`config.mk`:
```
export PLATFORM = ihp-sg13g2
export DESIGN_NAME = ex_mem_lsu_flat
export DESIGN_NICKNAME = d
export VERILOG_FILES = /design/src/rtl/riscv_pkg.sv /design/src/rtl/ex_mem_lsu_if.sv /design/src/rtl/lsu_align.sv /design/src/rtl/ex_mem_lsu.sv /design/src/flat_wrapper.sv
export SDC_FILE = /design/constraint.sdc
export NUM_CORES = 1
export LEC_CHECK = 0
export BUFFER_PORTS_ARGS = -buffer_cell sg13g2_buf_2
export CAP_MARGIN = 20
export CORE_UTILIZATION = 54
export CTS_CLUSTER_DIAMETER = 100
export DETAILED_ROUTE_END_ITERATION = 16
export HOLD_SLACK_MARGIN = 0.12
export PLACE_DENSITY_LB_ADDON = 0.15
export SLEW_MARGIN = 20
export SYNTH_ARGS = -nofsm -noshare
export SYNTH_HDL_FRONTEND = slang
export SYNTH_SLANG_ARGS = --single-unit
```
`constraint.sdc`:
```
create_clock -name clk_i -period 2.2 [get_ports clk_i]
set_clock_uncertainty 0.05 [all_clocks]
set_input_delay 0.44 -clock clk_i [delete_from_list [all_inputs] [get_ports clk_i]]
set_output_delay 0.44 -clock clk_i [all_outputs]
set_load 0.01 [all_outputs]
```
`src/rtl/riscv_pkg.sv`:
```
// ============================================================================
//  Module      : riscv_pkg
//  Description : Shared RV32I encodings for the EX/MEM load/store stage:
//                opcode constants, funct3 access sizes, the LSU state
//                enum and the alignment rule used when capturing an access.
//  Revision    : 1.0 - initial release
// ============================================================================
`default_nettype none

package riscv_pkg;

    // Major opcode field inst[6:2]
    localparam logic [4:0] OP_LOAD  = 5'b00000;
    localparam logic [4:0] OP_STORE = 5'b01000;

    // Access size, funct3[1:0]
    localparam logic [1:0] SZ_BYTE = 2'b00;
    localparam logic [1:0] SZ_HALF = 2'b01;
    localparam logic [1:0] SZ_WORD = 2'b10;

    // Canonical bubble: addi x0, x0, 0
    localparam logic [31:0] NOP_INST = 32'h0000_0013;

    typedef enum logic [1:0] {
        LSU_IDLE = 2'd0,
        LSU_REQ  = 2'd1,
        LSU_WAIT = 2'd2,
        LSU_DONE = 2'd3
    } lsu_state_e;

    // Bytes are always aligned; halves need a[0]=0; words need a[1:0]=0.
    function automatic logic is_misaligned(input logic [1:0] size,
                                           input logic [1:0] addr_lo);
        logic mis;
        case (size)
            SZ_BYTE: mis = 1'b0;
            SZ_HALF: mis = addr_lo[0];
            default: mis = (addr_lo != 2'b00);
        endcase
        return mis;
    endfunction

endpackage

`default_nettype wire

```
`src/rtl/ex_mem_lsu_if.sv`:
```
// ============================================================================
//  Module      : ex_mem_lsu_if
//  Description : Data-memory request/grant/response bundle.
//                master : LSU side (drives req/we/addr/wdata/be)
//                slave  : memory side (drives gnt/rvalid/rdata)
//  Ports       : req, we, addr[31:0], wdata[31:0], be[3:0],
//                gnt, rvalid, rdata[31:0]
//  Revision    : 1.0 - initial release
// ============================================================================
`default_nettype none

interface ex_mem_lsu_if;
    logic        req;
    logic        we;
    logic [31:0] addr;
    logic [31:0] wdata;
    logic [3:0]  be;
    logic        gnt;
    logic        rvalid;
    logic [31:0] rdata;

    modport master (
        output req, we, addr, wdata, be,
        input  gnt, rvalid, rdata
    );

    modport slave (
        input  req, we, addr, wdata, be,
        output gnt, rvalid, rdata
    );
endinterface

`default_nettype wire

```
`src/rtl/lsu_align.sv`:
```
// ============================================================================
//  Module      : lsu_align
//  Description : Purely combinational byte-lane logic. Builds store byte
//                enables and lane-replicated write data, and extracts and
//                sign/zero-extends load data from the returned word.
//  Ports       : funct3_i[2:0], addr_lo_i[1:0], rs2_i[31:0], rdata_i[31:0]
//                -> be_o[3:0], wdata_o[31:0], ld_data_o[31:0]
//  Revision    : 1.0 - initial release
// ============================================================================
`default_nettype none

module lsu_align
    import riscv_pkg::*;
(
    input  wire logic [2:0]  funct3_i,
    input  wire logic [1:0]  addr_lo_i,
    input  wire logic [31:0] rs2_i,
    input  wire logic [31:0] rdata_i,
    output logic      [3:0]  be_o,
    output logic      [31:0] wdata_o,
    output logic      [31:0] ld_data_o
);

    logic [31:0] w_shifted;
    logic        w_sext;

    // Bring the addressed byte/half down to bit 0 before extending.
    assign w_shifted = rdata_i >> {addr_lo_i, 3'b000};
    assign w_sext    = ~funct3_i[2];

    always_comb begin
        be_o      = 4'h0;
        wdata_o   = 32'h0;
        ld_data_o = 32'h0;
        case (funct3_i[1:0])
            SZ_BYTE: begin
                be_o      = 4'b0001 << addr_lo_i;
                wdata_o   = {4{rs2_i[7:0]}};
                ld_data_o = {{24{w_sext & w_shifted[7]}}, w_shifted[7:0]};
            end
            SZ_HALF: begin
                be_o      = 4'b0011 << addr_lo_i;
                wdata_o   = {2{rs2_i[15:0]}};
                ld_data_o = {{16{w_sext & w_shifted[15]}}, w_shifted[15:0]};
            end
            default: begin
                be_o      = 4'hF;
                wdata_o   = rs2_i;
                ld_data_o = w_shifted;
            end
        endcase
    end

endmodule

`default_nettype wire

```
`src/rtl/ex_mem_lsu.sv`:
```
// ============================================================================
//  Module      : ex_mem_lsu
//  Description : EX/MEM pipeline register fused with the load/store unit.
//                Captures the EX result, issues one data-memory transaction
//                per aligned load/store, stalls upstream while it is in
//                flight and presents aligned load data to MEM/WB.
//  Ports       : clk_i, rst_ni (async, active-low)
//                en_i, flush_i, valid_i, pc_i, inst_i, alu_i, rs2_i   (EX in)
//                valid_o, pc_o, inst_o, alu_o, ld_data_o, misalign_o,
//                stall_o                                               (out)
//                dmem : ex_mem_lsu_if.master                     (memory bus)
//  Revision    : 1.0 - initial release
// ============================================================================
`default_nettype none

module ex_mem_lsu
    import riscv_pkg::*;
#(
    parameter int DATA_WIDTH = 32
) (
    input  wire logic                  clk_i,
    input  wire logic                  rst_ni,
    input  wire logic                  en_i,
    input  wire logic                  flush_i,
    input  wire logic                  valid_i,
    input  wire logic [DATA_WIDTH-1:0] pc_i,
    input  wire logic [DATA_WIDTH-1:0] inst_i,
    input  wire logic [DATA_WIDTH-1:0] alu_i,
    input  wire logic [DATA_WIDTH-1:0] rs2_i,
    output logic                       valid_o,
    output logic      [DATA_WIDTH-1:0] pc_o,
    output logic      [DATA_WIDTH-1:0] inst_o,
    output logic      [DATA_WIDTH-1:0] alu_o,
    output logic      [DATA_WIDTH-1:0] ld_data_o,
    output logic                       misalign_o,
    output logic                       stall_o,
    ex_mem_lsu_if.master               dmem
);

    lsu_state_e            state_q, state_d;
    logic                  valid_q;
    logic [DATA_WIDTH-1:0] pc_q, inst_q, alu_q, rs2_q, ld_q, ld_d;

    logic                  w_capture;
    logic                  w_in_real, w_in_mem, w_in_load, w_in_mis;
    lsu_state_e            w_cap_state;
    logic                  w_is_ld, w_is_st, w_req;
    logic [3:0]            w_be;
    logic [31:0]           w_wdata, w_ld_ext;

    // ------------------------------------------------------------------
    // Capture decode: the next state is chosen from the incoming EX
    // instruction so the request goes out the cycle after capture.
    // ------------------------------------------------------------------
    assign stall_o   = (state_q == LSU_REQ) || (state_q == LSU_WAIT);
    assign w_capture = en_i && !stall_o;

    assign w_in_real = valid_i && !flush_i;
    assign w_in_load = w_in_real && (inst_i[6:2] == OP_LOAD);
    assign w_in_mem  = w_in_load || (w_in_real && (inst_i[6:2] == OP_STORE));
    assign w_in_mis  = is_misaligned(inst_i[13:12], alu_i[1:0]);

    always_comb begin
        w_cap_state = LSU_IDLE;
        if (w_in_mem) begin
            w_cap_state = w_in_mis ? LSU_DONE : LSU_REQ;
        end
    end

    // Held-instruction decode
    assign w_is_ld = valid_q && (inst_q[6:2] == OP_LOAD);
    assign w_is_st = valid_q && (inst_q[6:2] == OP_STORE);

    lsu_align u_align (
        .funct3_i  (inst_q[14:12]),
        .addr_lo_i (alu_q[1:0]),
        .rs2_i     (rs2_q),
        .rdata_i   (dmem.rdata),
        .be_o      (w_be),
        .wdata_o   (w_wdata),
        .ld_data_o (w_ld_ext)
    );

    // ------------------------------------------------------------------
    // State machine
    // ------------------------------------------------------------------
    always_comb begin
        state_d = state_q;
        unique case (state_q)
            LSU_REQ: begin
                if (dmem.gnt) begin
                    state_d = w_is_st ? LSU_DONE : LSU_WAIT;
                end
            end
            LSU_WAIT: begin
                if (dmem.rvalid) begin
                    state_d = LSU_DONE;
                end
            end
            default: begin
                if (w_capture) begin
                    state_d = w_cap_state;
                end
            end
        endcase
    end

    // Load data: updated on the response, cleared when a misaligned load
    // is captured, otherwise held.
    always_comb begin
        ld_d = ld_q;
        if ((state_q == LSU_WAIT) && dmem.rvalid) begin
            ld_d = w_ld_ext;
        end else if (w_capture && w_in_load && w_in_mis) begin
            ld_d = '0;
        end
    end

    always_ff @(posedge clk_i or negedge rst_ni) begin
        if (!rst_ni) begin
            state_q <= LSU_IDLE;
            valid_q <= 1'b0;
            pc_q    <= '0;
            inst_q  <= '0;
            alu_q   <= '0;
            rs2_q   <= '0;
            ld_q    <= '0;
        end else begin
            state_q <= state_d;
            ld_q    <= ld_d;
            if (w_capture) begin
                valid_q <= w_in_real;
                pc_q    <= pc_i;
                inst_q  <= flush_i ? NOP_INST : inst_i;
                alu_q   <= alu_i;
                rs2_q   <= rs2_i;
            end
        end
    end

    // ------------------------------------------------------------------
    // Outputs. Bus fields are gated by req so the bus is quiet outside
    // a transaction; they come from held registers, so they stay stable
    // until the grant.
    // ------------------------------------------------------------------
    assign w_req       = (state_q == LSU_REQ);
    assign dmem.req    = w_req;
    assign dmem.we     = w_req && w_is_st;
    assign dmem.addr   = w_req ? {alu_q[31:2], 2'b00} : 32'h0;
    assign dmem.be     = w_req ? w_be : 4'h0;
    assign dmem.wdata  = (w_req && w_is_st) ? w_wdata : 32'h0;

    assign valid_o     = valid_q;
    assign pc_o        = pc_q;
    assign inst_o      = inst_q;
    assign alu_o       = alu_q;
    assign ld_data_o   = ld_q;
    assign misalign_o  = (w_is_ld || w_is_st) && is_misaligned(inst_q[13:12], alu_q[1:0]);

endmodule

`default_nettype wire

```
`src/flat_wrapper.sv`:
```
// flat-port wrapper written by rule: the top's interface ports become plain ports
module ex_mem_lsu_flat import riscv_pkg::*;
#(
    parameter int DATA_WIDTH = 32
)
  (clk_i, rst_ni, en_i, flush_i, valid_i, pc_i, inst_i, alu_i, rs2_i, valid_o, pc_o, inst_o, alu_o, ld_data_o, misalign_o, stall_o, dmem_req, dmem_we, dmem_addr, dmem_wdata, dmem_be, dmem_gnt, dmem_rvalid, dmem_rdata);
  ex_mem_lsu_if dmem_i ();
  input  wire logic clk_i;
  input  wire logic rst_ni;
  input  wire logic en_i;
  input  wire logic flush_i;
  input  wire logic valid_i;
  input  wire logic [DATA_WIDTH-1:0] pc_i;
  input  wire logic [DATA_WIDTH-1:0] inst_i;
  input  wire logic [DATA_WIDTH-1:0] alu_i;
  input  wire logic [DATA_WIDTH-1:0] rs2_i;
  output logic valid_o;
  output logic      [DATA_WIDTH-1:0] pc_o;
  output logic      [DATA_WIDTH-1:0] inst_o;
  output logic      [DATA_WIDTH-1:0] alu_o;
  output logic      [DATA_WIDTH-1:0] ld_data_o;
  output logic misalign_o;
  output logic stall_o;
  output wire logic [$bits(dmem_i.req)-1:0] dmem_req;
  output wire logic [$bits(dmem_i.we)-1:0] dmem_we;
  output wire logic [$bits(dmem_i.addr)-1:0] dmem_addr;
  output wire logic [$bits(dmem_i.wdata)-1:0] dmem_wdata;
  output wire logic [$bits(dmem_i.be)-1:0] dmem_be;
  input wire logic [$bits(dmem_i.gnt)-1:0] dmem_gnt;
  input wire logic [$bits(dmem_i.rvalid)-1:0] dmem_rvalid;
  input wire logic [$bits(dmem_i.rdata)-1:0] dmem_rdata;
  assign dmem_req = dmem_i.req;
  assign dmem_we = dmem_i.we;
  assign dmem_addr = dmem_i.addr;
  assign dmem_wdata = dmem_i.wdata;
  assign dmem_be = dmem_i.be;
  assign dmem_i.gnt = dmem_gnt;
  assign dmem_i.rvalid = dmem_rvalid;
  assign dmem_i.rdata = dmem_rdata;
  ex_mem_lsu #(.DATA_WIDTH(DATA_WIDTH)) u_core (.clk_i(clk_i), .rst_ni(rst_ni), .en_i(en_i), .flush_i(flush_i), .valid_i(valid_i), .pc_i(pc_i), .inst_i(inst_i), .alu_i(alu_i), .rs2_i(rs2_i), .valid_o(valid_o), .pc_o(pc_o), .inst_o(inst_o), .alu_o(alu_o), .ld_data_o(ld_data_o), .misalign_o(misalign_o), .stall_o(stall_o), .dmem(dmem_i));
endmodule
```
[Word level (Yosys, flattened, before mapping)]
Cells that the tools add are included.
Storage, ports and cells
  flip-flop bits (word level): 163
  logic and storage cells: 64
Cells by class
  equal/unequal tests: 8
  shift operators: 3
  multiplexer cells: 18
  bitwise gates (word level): 3
  reduce and logical (&&, ||, !) cells: 25
Operator list (number)
  two-way mux 32 bit: 5
  one-hot mux 32 bit (2 select lines): 2
  >> shifter 32 x 5 -> 32 bit: 1
  logical AND 1 bit: 11
  equality test 5 x 4 -> 1 bit (second input constant): 2
  zero test 5 bit: 2
  two-way mux 2 bit: 5
  one-hot mux 4 bit (2 select lines): 1
  equality test 2 x 1 -> 1 bit (second input constant): 3
  nonzero test 2 bit: 3
  zero test 2 bit: 2
  two-way mux 4 bit: 1
  != test 2 bit (second input constant): 2
  one-hot mux 1 bit (2 select lines): 2
  one-hot mux 2 bit (2 select lines): 1
  << shifter 1 x 2 -> 4 bit (first input constant): 1
  << shifter 2 x 2 -> 4 bit (first input constant): 1
  logical OR 1 bit: 3
  AND reduction 3 bit: 1
  nonzero test 3 bit: 1
  bitwise AND 1 bit: 2
  equality test 2 bit (second input constant): 1
  zero test 1 bit: 2
  two-way mux 1 bit: 1
  inverter 1 bit: 1

[Depth between registers and ports, before layout]
Gate-level depths: netlist of the first run.
  depth in word-level cells: 8
  gate-level depth with buffers: 8
  gate-level depth less buffers: 6

[By module]
A second synthesis of the first run with hierarchy kept.
Second synthesis, totals
  cell total of the unflattened synthesis: 754
  area total of the unflattened synthesis: 14723.5 µm²
Modules (own cells, without submodules)
  ex_mem_lsu: times used 1, cells an instance 562, area each 12668.1 µm²
  lsu_align: times used 1, cells an instance 192, area each 2055.4 µm²

[Worst setup path before layout of the first run]
No wires, ideal clock.
  path type: register to output
  start: register u_core.inst_q[6] (netlist: u_core.inst_o[6])
  end: output port dmem_wdata[12]
  data arrival time: 0.912 ns
  data required time: 1.710 ns
  path slack: 0.798 ns
  cell stages (with the launch flop): 7
  buffers on the path: 2
  cell sequence: dfrbpq_1 > nor4_1 > and2_1 > nand3_1 > buf_1 > buf_1 > a21oi_1
Between the ends
  longest elaborated chain between the ends: 4
RTL lines
  from (decl): RTL line ex_mem_lsu.sv:42  | logic [DATA_WIDTH-1:0] pc_q, inst_q, alu_q, rs2_q, ld_q, ld_d;
  from (signal assigned): RTL line ex_mem_lsu.sv:134  | inst_q <= flush_i ? NOP_INST : inst_i;
  equality test 5 x 4 -> 1 bit: RTL line ex_mem_lsu.sv:72  | assign w_is_st = valid_q && (inst_q[6:2] == OP_STORE);
  logical AND 1 bit: RTL line ex_mem_lsu.sv:72
  logical AND 1 bit: RTL line ex_mem_lsu.sv:151  | assign dmem.wdata = (w_req && w_is_st) ? w_wdata : 32'h0;
  two-way mux 32 bit: RTL line ex_mem_lsu.sv:151
  to (decl): RTL line flat_wrapper.sv:27  | output wire logic [$bits(dmem_i.wdata)-1:0] dmem_wdata;
No other way between the ends.

[Worst setup path after layout of the first run]
  start: register u_core.state_q[0]
  end: output port dmem_addr[8]
Between the ends
  longest elaborated chain between the ends: 2
RTL lines
  from (decl): RTL line ex_mem_lsu.sv:40  | lsu_state_e state_q, state_d;
  from (signal assigned): RTL line ex_mem_lsu.sv:129  | state_q <= state_d;
  equality test 2 x 1 -> 1 bit: RTL line ex_mem_lsu.sv:146  | assign w_req = (state_q == LSU_REQ);
  two-way mux 32 bit: RTL line ex_mem_lsu.sv:149  | assign dmem.addr = w_req ? {alu_q[31:2], 2'b00} : 32'h0;
  to (decl): RTL line flat_wrapper.sv:26  | output wire logic [$bits(dmem_i.addr)-1:0] dmem_addr;
No other way between the ends.

==> results of run 1 <==
power groups by stage:
| stage | Sequential (mW) | Clock, mW | Combinational (mW) |
|---|---|---|---|
| after floorplan | 6.65 | 0 | 2.89 |
| after global placement | 6.62 | 0 | 4.67 |
| after detailed placement | 6.63 | 0 | 4.75 |
| after CTS | 6.62 | 3.14 | 4.77 |
| after global routing | 6.73 | 3.27 | 5.13 |
| final | 6.61 | 3.12 | 4.76 |
cell type report:
type,count,area (um^2),area share (%)
flip-flops and latches,163,7990,40.1
clock buffers,49,1500,7.55
inverters,40,220,1.10
multi-input cells,510,6000,30.1
tie cells,2,14.5,0.0728
repair buffers,480,4190,21.0
clock inverters,3,16.3,0.0819
state kept, by name, indices dropped and copies added, names as in the netlist:
name              cells
u_core.alu_o         32
u_core.inst_o        32
u_core.ld_data_o     32
u_core.pc_o          32
u_core.rs2_q         32
u_core.state_q        2
u_core.valid_o        1
placed cells by master (no fill, tap or decap), types with 4 or more instances in the layout:
cell	instances
buf_2	374
nor2b_1	20
a221oi_1	16
a22oi_1	4
a21oi_1	37
buf_1	104
o21ai_1	50
buf_16	16
buf_8	34
inv_1	42
nand2_1	72
nor2_1	22
nor3_1	25
and2_1	44
mux2_1	144
nand2b_1	47
dfrbpq_1	163
a21o_1	10
worst paths after layout:
check,start,end
min in group asynchronous,rst_ni,u_core.pc_o[29]
hold reg to reg,u_core.inst_o[30],u_core.inst_o[30]
max in group asynchronous,rst_ni,u_core.ld_data_o[2]
setup reg to reg,u_core.alu_o[1],u_core.ld_data_o[11]
setup / recovery,u_core.state_q[0],dmem_addr[8]
hold / removal,inst_i[19],u_core.inst_o[19]
per-stage QoR:
step                cell area, um^2  std cells  hold WS, ns  total power [mW]  utilization, %
detailed placement            18400       1193        0.232              11.4            68.3
finish                        19900       1247        0.196              14.5            74.0
floorplan                     14900        781        0.237              9.54               -
global placement              18400       1193        0.221              11.3            68.3
CTS                           19900       1247        0.174              14.5            74.0
global route                  19900       1247        0.176              15.1            74.0
per-layer routing:
layer / track usage [%] / up-vias
Metal1: - / 3701
Metal4: 0 / 0
Metal5: 0 / -
Metal2: 30.1 / 3307
Metal3: 19.6 / 127
worst min-delay path, stage by stage:
cell and delay, ns:
buf_2 0.06, nand2b_1 0.04, o21ai_1 0.05
cell families after synthesis:
family / Yosys count
muxes: 145
xor gates and xnor gates: 2
AOI/OAI and AO/OA: 117
and+or+nand+nor: 246
other: 1
buffers and inverters: 106
DFF: 163
synth_stat cells (all sizes together), types with 2 or more instances:
| library cell | n | area, um^2 |
|---|---|---|
| a21o | 10 | 127 |
| a21oi | 37 | 336 |
| a221oi | 16 | 232 |
| a22oi | 4 | 43.4 |
| and2 | 44 | 399 |
| buf | 66 | 709 |
| dfrbpq | 163 | 7990 |
| inv | 40 | 220 |
| mux2 | 144 | 2610 |
| nand2 | 72 | 523 |
| nand2b | 48 | 441 |
| nand3 | 2 | 18.1 |
| nor2 | 22 | 160 |
| nor2b | 21 | 191 |
| nor3 | 28 | 276 |
| nor4 | 3 | 54.4 |
| o21ai | 50 | 454 |
| or2 | 3 | 27.2 |
| xor2 | 2 | 29.0 |
repair_timing:
| item | 4_1_cts | 5_1_grt |
|---|---|---|
| endpoints found under the setup margin | 4 | 7 |
| gates resized for setup | 0 | 1 |
| pin swaps | 1 | 0 |
| setup buffers | 2 | 0 |
==> metrics.txt, run 1 <==
simple-gate share of the synthesized area 14.3%; Die X-Extent 201 um; number of global-route vias before repair 7525; Worst Tran Pin Value 0.352 ns; Final Max Tran Viols 0; #FFs+latches synth 163; CTS hold repair buffers 0; vias per inst 5.72; TritonCTS buffer count 49; sw frac between 20% and 30%; grt ovf 0; Clock Power Share 21.5%; Nets 1413; Final HPWL DP 31.2 mm; slowest CP cell dfrbpq_1; fin crit period 2.03 ns; die footprint 0.0405 mm^2; slowest stage delay, CP 0.22 ns; routed via count 7135; Top FF cell, synth dfrbpq_1; Sink Count about 160; row count 43; endpoints failing setup 0; area grow syn2layout 33.6%; initial antenna violation count 0; fin crit share just over 90%; critical path peak fanout 8; Compound-Gate Fraction of Synth Area 7.99%; status finished with violations; PD cells 727 mW/mm^2; setup slack after layout 0.168 ns; largest net degree at the start of global routing 17; largest family of logic cells by synthesized area multiplexers; unrepaired setup endpoints after global routing false; TritonCTS clock tree done; Sw Pwr 3.81 mW; r2r setup slk about 0.56 ns; DRC errors left 0; layout cell share with drive strength beyond 1 34.7%; kind of critical path flip-flop to output pin; crit-path leading delay family buffers and inverters; critical-path cell list nor2b_2, buf_1, buf_1, buf_1, and2_1, buf_2; ANT nets after route 0; synth warn 1; Clock Tree Root buf_8; Worst path depth 6; drt total wl 37.8 mm; n_diodes 0; min-delay worst type input port to flip-flop; final hold vios 0; CP Launch Type flip-flop; Pint 10.7 mW; Worst Hold Path Cells 3; setup TNS 0 ns; Worst-Skew Late Latency ~0.37 ns; Slew headroom a little under nine tenths; # IOs 368; sequential area share after synthesis around 54%; Port Buffers roughly 370; Well Taps 0; Setup WS pre-CTS 0.368 ns; Filler Cell Count 1208; routed wl Metal4 808 um; crit end category output pin; most frequent CP cell buf_1; WP buf/inv 4; WL Metal3 16.8 mm; mux cell area share after synthesis 17.8%; DRT Pass-1 Iters 5; Routed wire per std cell 30.3 um; CTS H-tree lvls 5; Synth cell types 31; Metal2 WL 20.2 mm; Syn Std Cell Area 0.0149 mm^2; Top Metal Used Metal4; Synth Instances 780; mean post-synth cell area ~19 um^2; first-pass GRT wire length 55.1 mm; Core Region 0.0269 mm^2; Max-Cap Viols 0; XOR/XNOR share of the synthesized area 0.195%; GRT Total Usage 12.2%; failing checks fanout limit; clk buf depth 3; Initial Util a little under three fifths; Die Height 201 um; Worst-path clk slew 0.03 ns; Flop pwr share 45.6%; maximum vdd drop 11700 uV; Initial DRC Count between 400 and 500; fmax 492 MHz; Reg2Reg Depth 7; Critical Path RT 1.71 ns; Placer Congestion 0.612; Data arrival, critical path ~1.5 ns; pins over their fanout limit 1; combinational power share 32.9%; P_leak 598 nW
Power figures use the tool's default switching activity.
==> run 2, diff against run 1 <==
==> constraint.sdc (replaced) <==
create_clock -name clk_i -period 2.2 [get_ports clk_i]
set_clock_uncertainty 0.05 [all_clocks]
set_input_delay 0.11 -clock clk_i [delete_from_list [all_inputs] [get_ports clk_i]]
set_output_delay 0.11 -clock clk_i [all_outputs]
set_load 0.01 [all_outputs]
==> metrics.txt, run 2 (same netlist as run 1, synthesis figures left out) <==
n_diodes 0; grt ovf 0; Port Buffers 365; ANT nets after route 0; GRT Total Usage 15.6%; Final Max Tran Viols 0; Die X-Extent slightly above 200 um; CTS H-tree lvls 5; fin crit period 2.08 ns; Critical Path RT 2.40 ns; Slew headroom 83.5%; P_leak 513 nW; fin crit share 94.7%; drt total wl slightly below 50 mm; Initial DRC Count 741; PD cells about 660 mW/mm^2; WL Metal3 between 15 and 20 mm; DRC errors left 0; Max-Cap Viols 0; TritonCTS clock tree done; clk buf depth 3; status finished with violations; row count 43; Sw Pwr 4.22 mW; combinational power share a little over a third; sw frac approximately 28%; commonest non-fill, non-tap cell in the layout buf_2; vias per inst 6.08; Clock Tree Root buf_8; Worst Tran Pin Value ~0.41 ns; area grow syn2layout 53.7%; overall power 15.2 mW; TritonCTS buffer count 49; DRT Pass-1 Iters 5; Initial Util 55.4%; final hold vios 0; endpoints failing setup 0; Data arrival, critical path 2.28 ns; Placer Congestion 0.611; die footprint 0.0405 mm^2; crit end category flip-flop; critical path peak fanout 8; min-delay worst type input port to flip-flop; number of global-route vias before repair 8656; maximum vdd drop roughly 13000 uV; routed via count 8680; Flop pwr share 44.0%; # IOs 368; Metal2 WL between 20 and 30 mm; most frequent cells in the layout buf_2, dlygate4sd3_1, dfrbpq_1; Core Region 0.0269 mm^2; Nets 1593; unrepaired setup endpoints after global routing false; CP Launch Type flip-flop; Worst-path clk slew 0.03 ns; first-pass GRT wire length between 70 and 80 mm; Worst-Skew Late Latency ~0.37 ns; layout cell share with drive strength beyond 1 30.3%; Well Taps 0; setup TNS 0 ns; routed wl Metal4 ~3.0 mm; failing checks fanout limit; Routed wire per std cell roughly 34 um; kind of critical path flip-flop to flip-flop; Final HPWL DP ~31 mm; fmax 480 MHz; Pint 11.0 mW; initial antenna violation count 0; Die Height 201 um; largest net degree at the start of global routing 17; Clock Power Share 21.1%; pins over their fanout limit 1; Sink Count 163
[run 2: cell types whose count changed in the layout (fill, tap and decap cells not counted), sizes merged]
cell         change
buf              -6
dlygate4sd3    +186
[run 2: layer usage]
metal / global-route usage (%) / part of all wire [%] / up-vias
Metal3: 22.1 / 40 / 424
Metal1: - / - / 4061
Metal4: 0.916 / 6.2 / 4
Metal5: 0 / 0.089 / -
Metal2: 41.6 / 53 / 4191
[run 2: worst paths after layout]
kind                                    from                  end  slack, ns  cells after the start
max                          u_core.alu_o[1]  u_core.ld_data_o[2]       0.12                      9
min                                     en_i    u_core.state_q[0]       0.15                      5
max reg2reg                  u_core.alu_o[1]  u_core.ld_data_o[2]       0.12                      9
min reg2reg                u_core.inst_o[16]    u_core.inst_o[16]       0.24                      2
max in group asynchronous             rst_ni     u_core.alu_o[19]       0.97                      5
min in group asynchronous             rst_ni    u_core.inst_o[25]       0.32                      2
[run 2: cell type report]
cell class	instances	area (um^2)
clock buffer	49	1500
clock inverter	3	16.3
fill	821	3980
inverter	40	220
multi-input combinational	510	6000
sequential	163	7990
tie	2	14.5
timing repair buffer	660	7190
[run 2: power groups by stage]
stage          clock network [mW]  logic [mW]  registers, mW
3_5_place_dp                    0        4.76           6.61
2_1_floorplan                   0        2.89           6.65
4_1_cts                      3.16        5.09           6.61
6_report                     3.20        5.30           6.69
5_1_grt                      3.33        5.67           6.78
3_3_place_gp                    0        4.66           6.61
[run 2: timing repair]
action / 4_1_cts / 5_1_grt
setup buffers: 0 / 3
resized for setup: 0 / 2
hold endpoints to repair: 156 / 0
hold buffers: 186 / 0
endpoints found under the setup margin: 0 / 9
[run 2: worst max-delay path: stages, from the launching register on]
cell           delay (ns)
dfrbpq_1             0.25
buf_2                0.16
buf_2                0.15
buf_2                0.17
mux2_1               0.19
dlygate4sd3_1        0.39
mux2_1               0.12
dlygate4sd3_1        0.38
nand2_1              0.05
o21ai_1              0.04
[run 2: stage by stage]
step | instance area, um^2 | cells | utilization [%] | hold WS (ns) | setup WS, ns
2_1_floorplan | 14900 | 781 | - | 0.157 | 1.03
3_3_place_gp | 18300 | 1186 | 68.1 | 0.220 | 0.607
3_5_place_dp | 18300 | 1186 | 68.1 | 0.226 | 0.545
4_1_cts | 22900 | 1424 | 85.0 | 0.140 | 0.0335
5_1_grt | 22900 | 1427 | 85.2 | 0.164 | 0.0253
6_report | 22900 | 1427 | 85.2 | 0.153 | 0.117
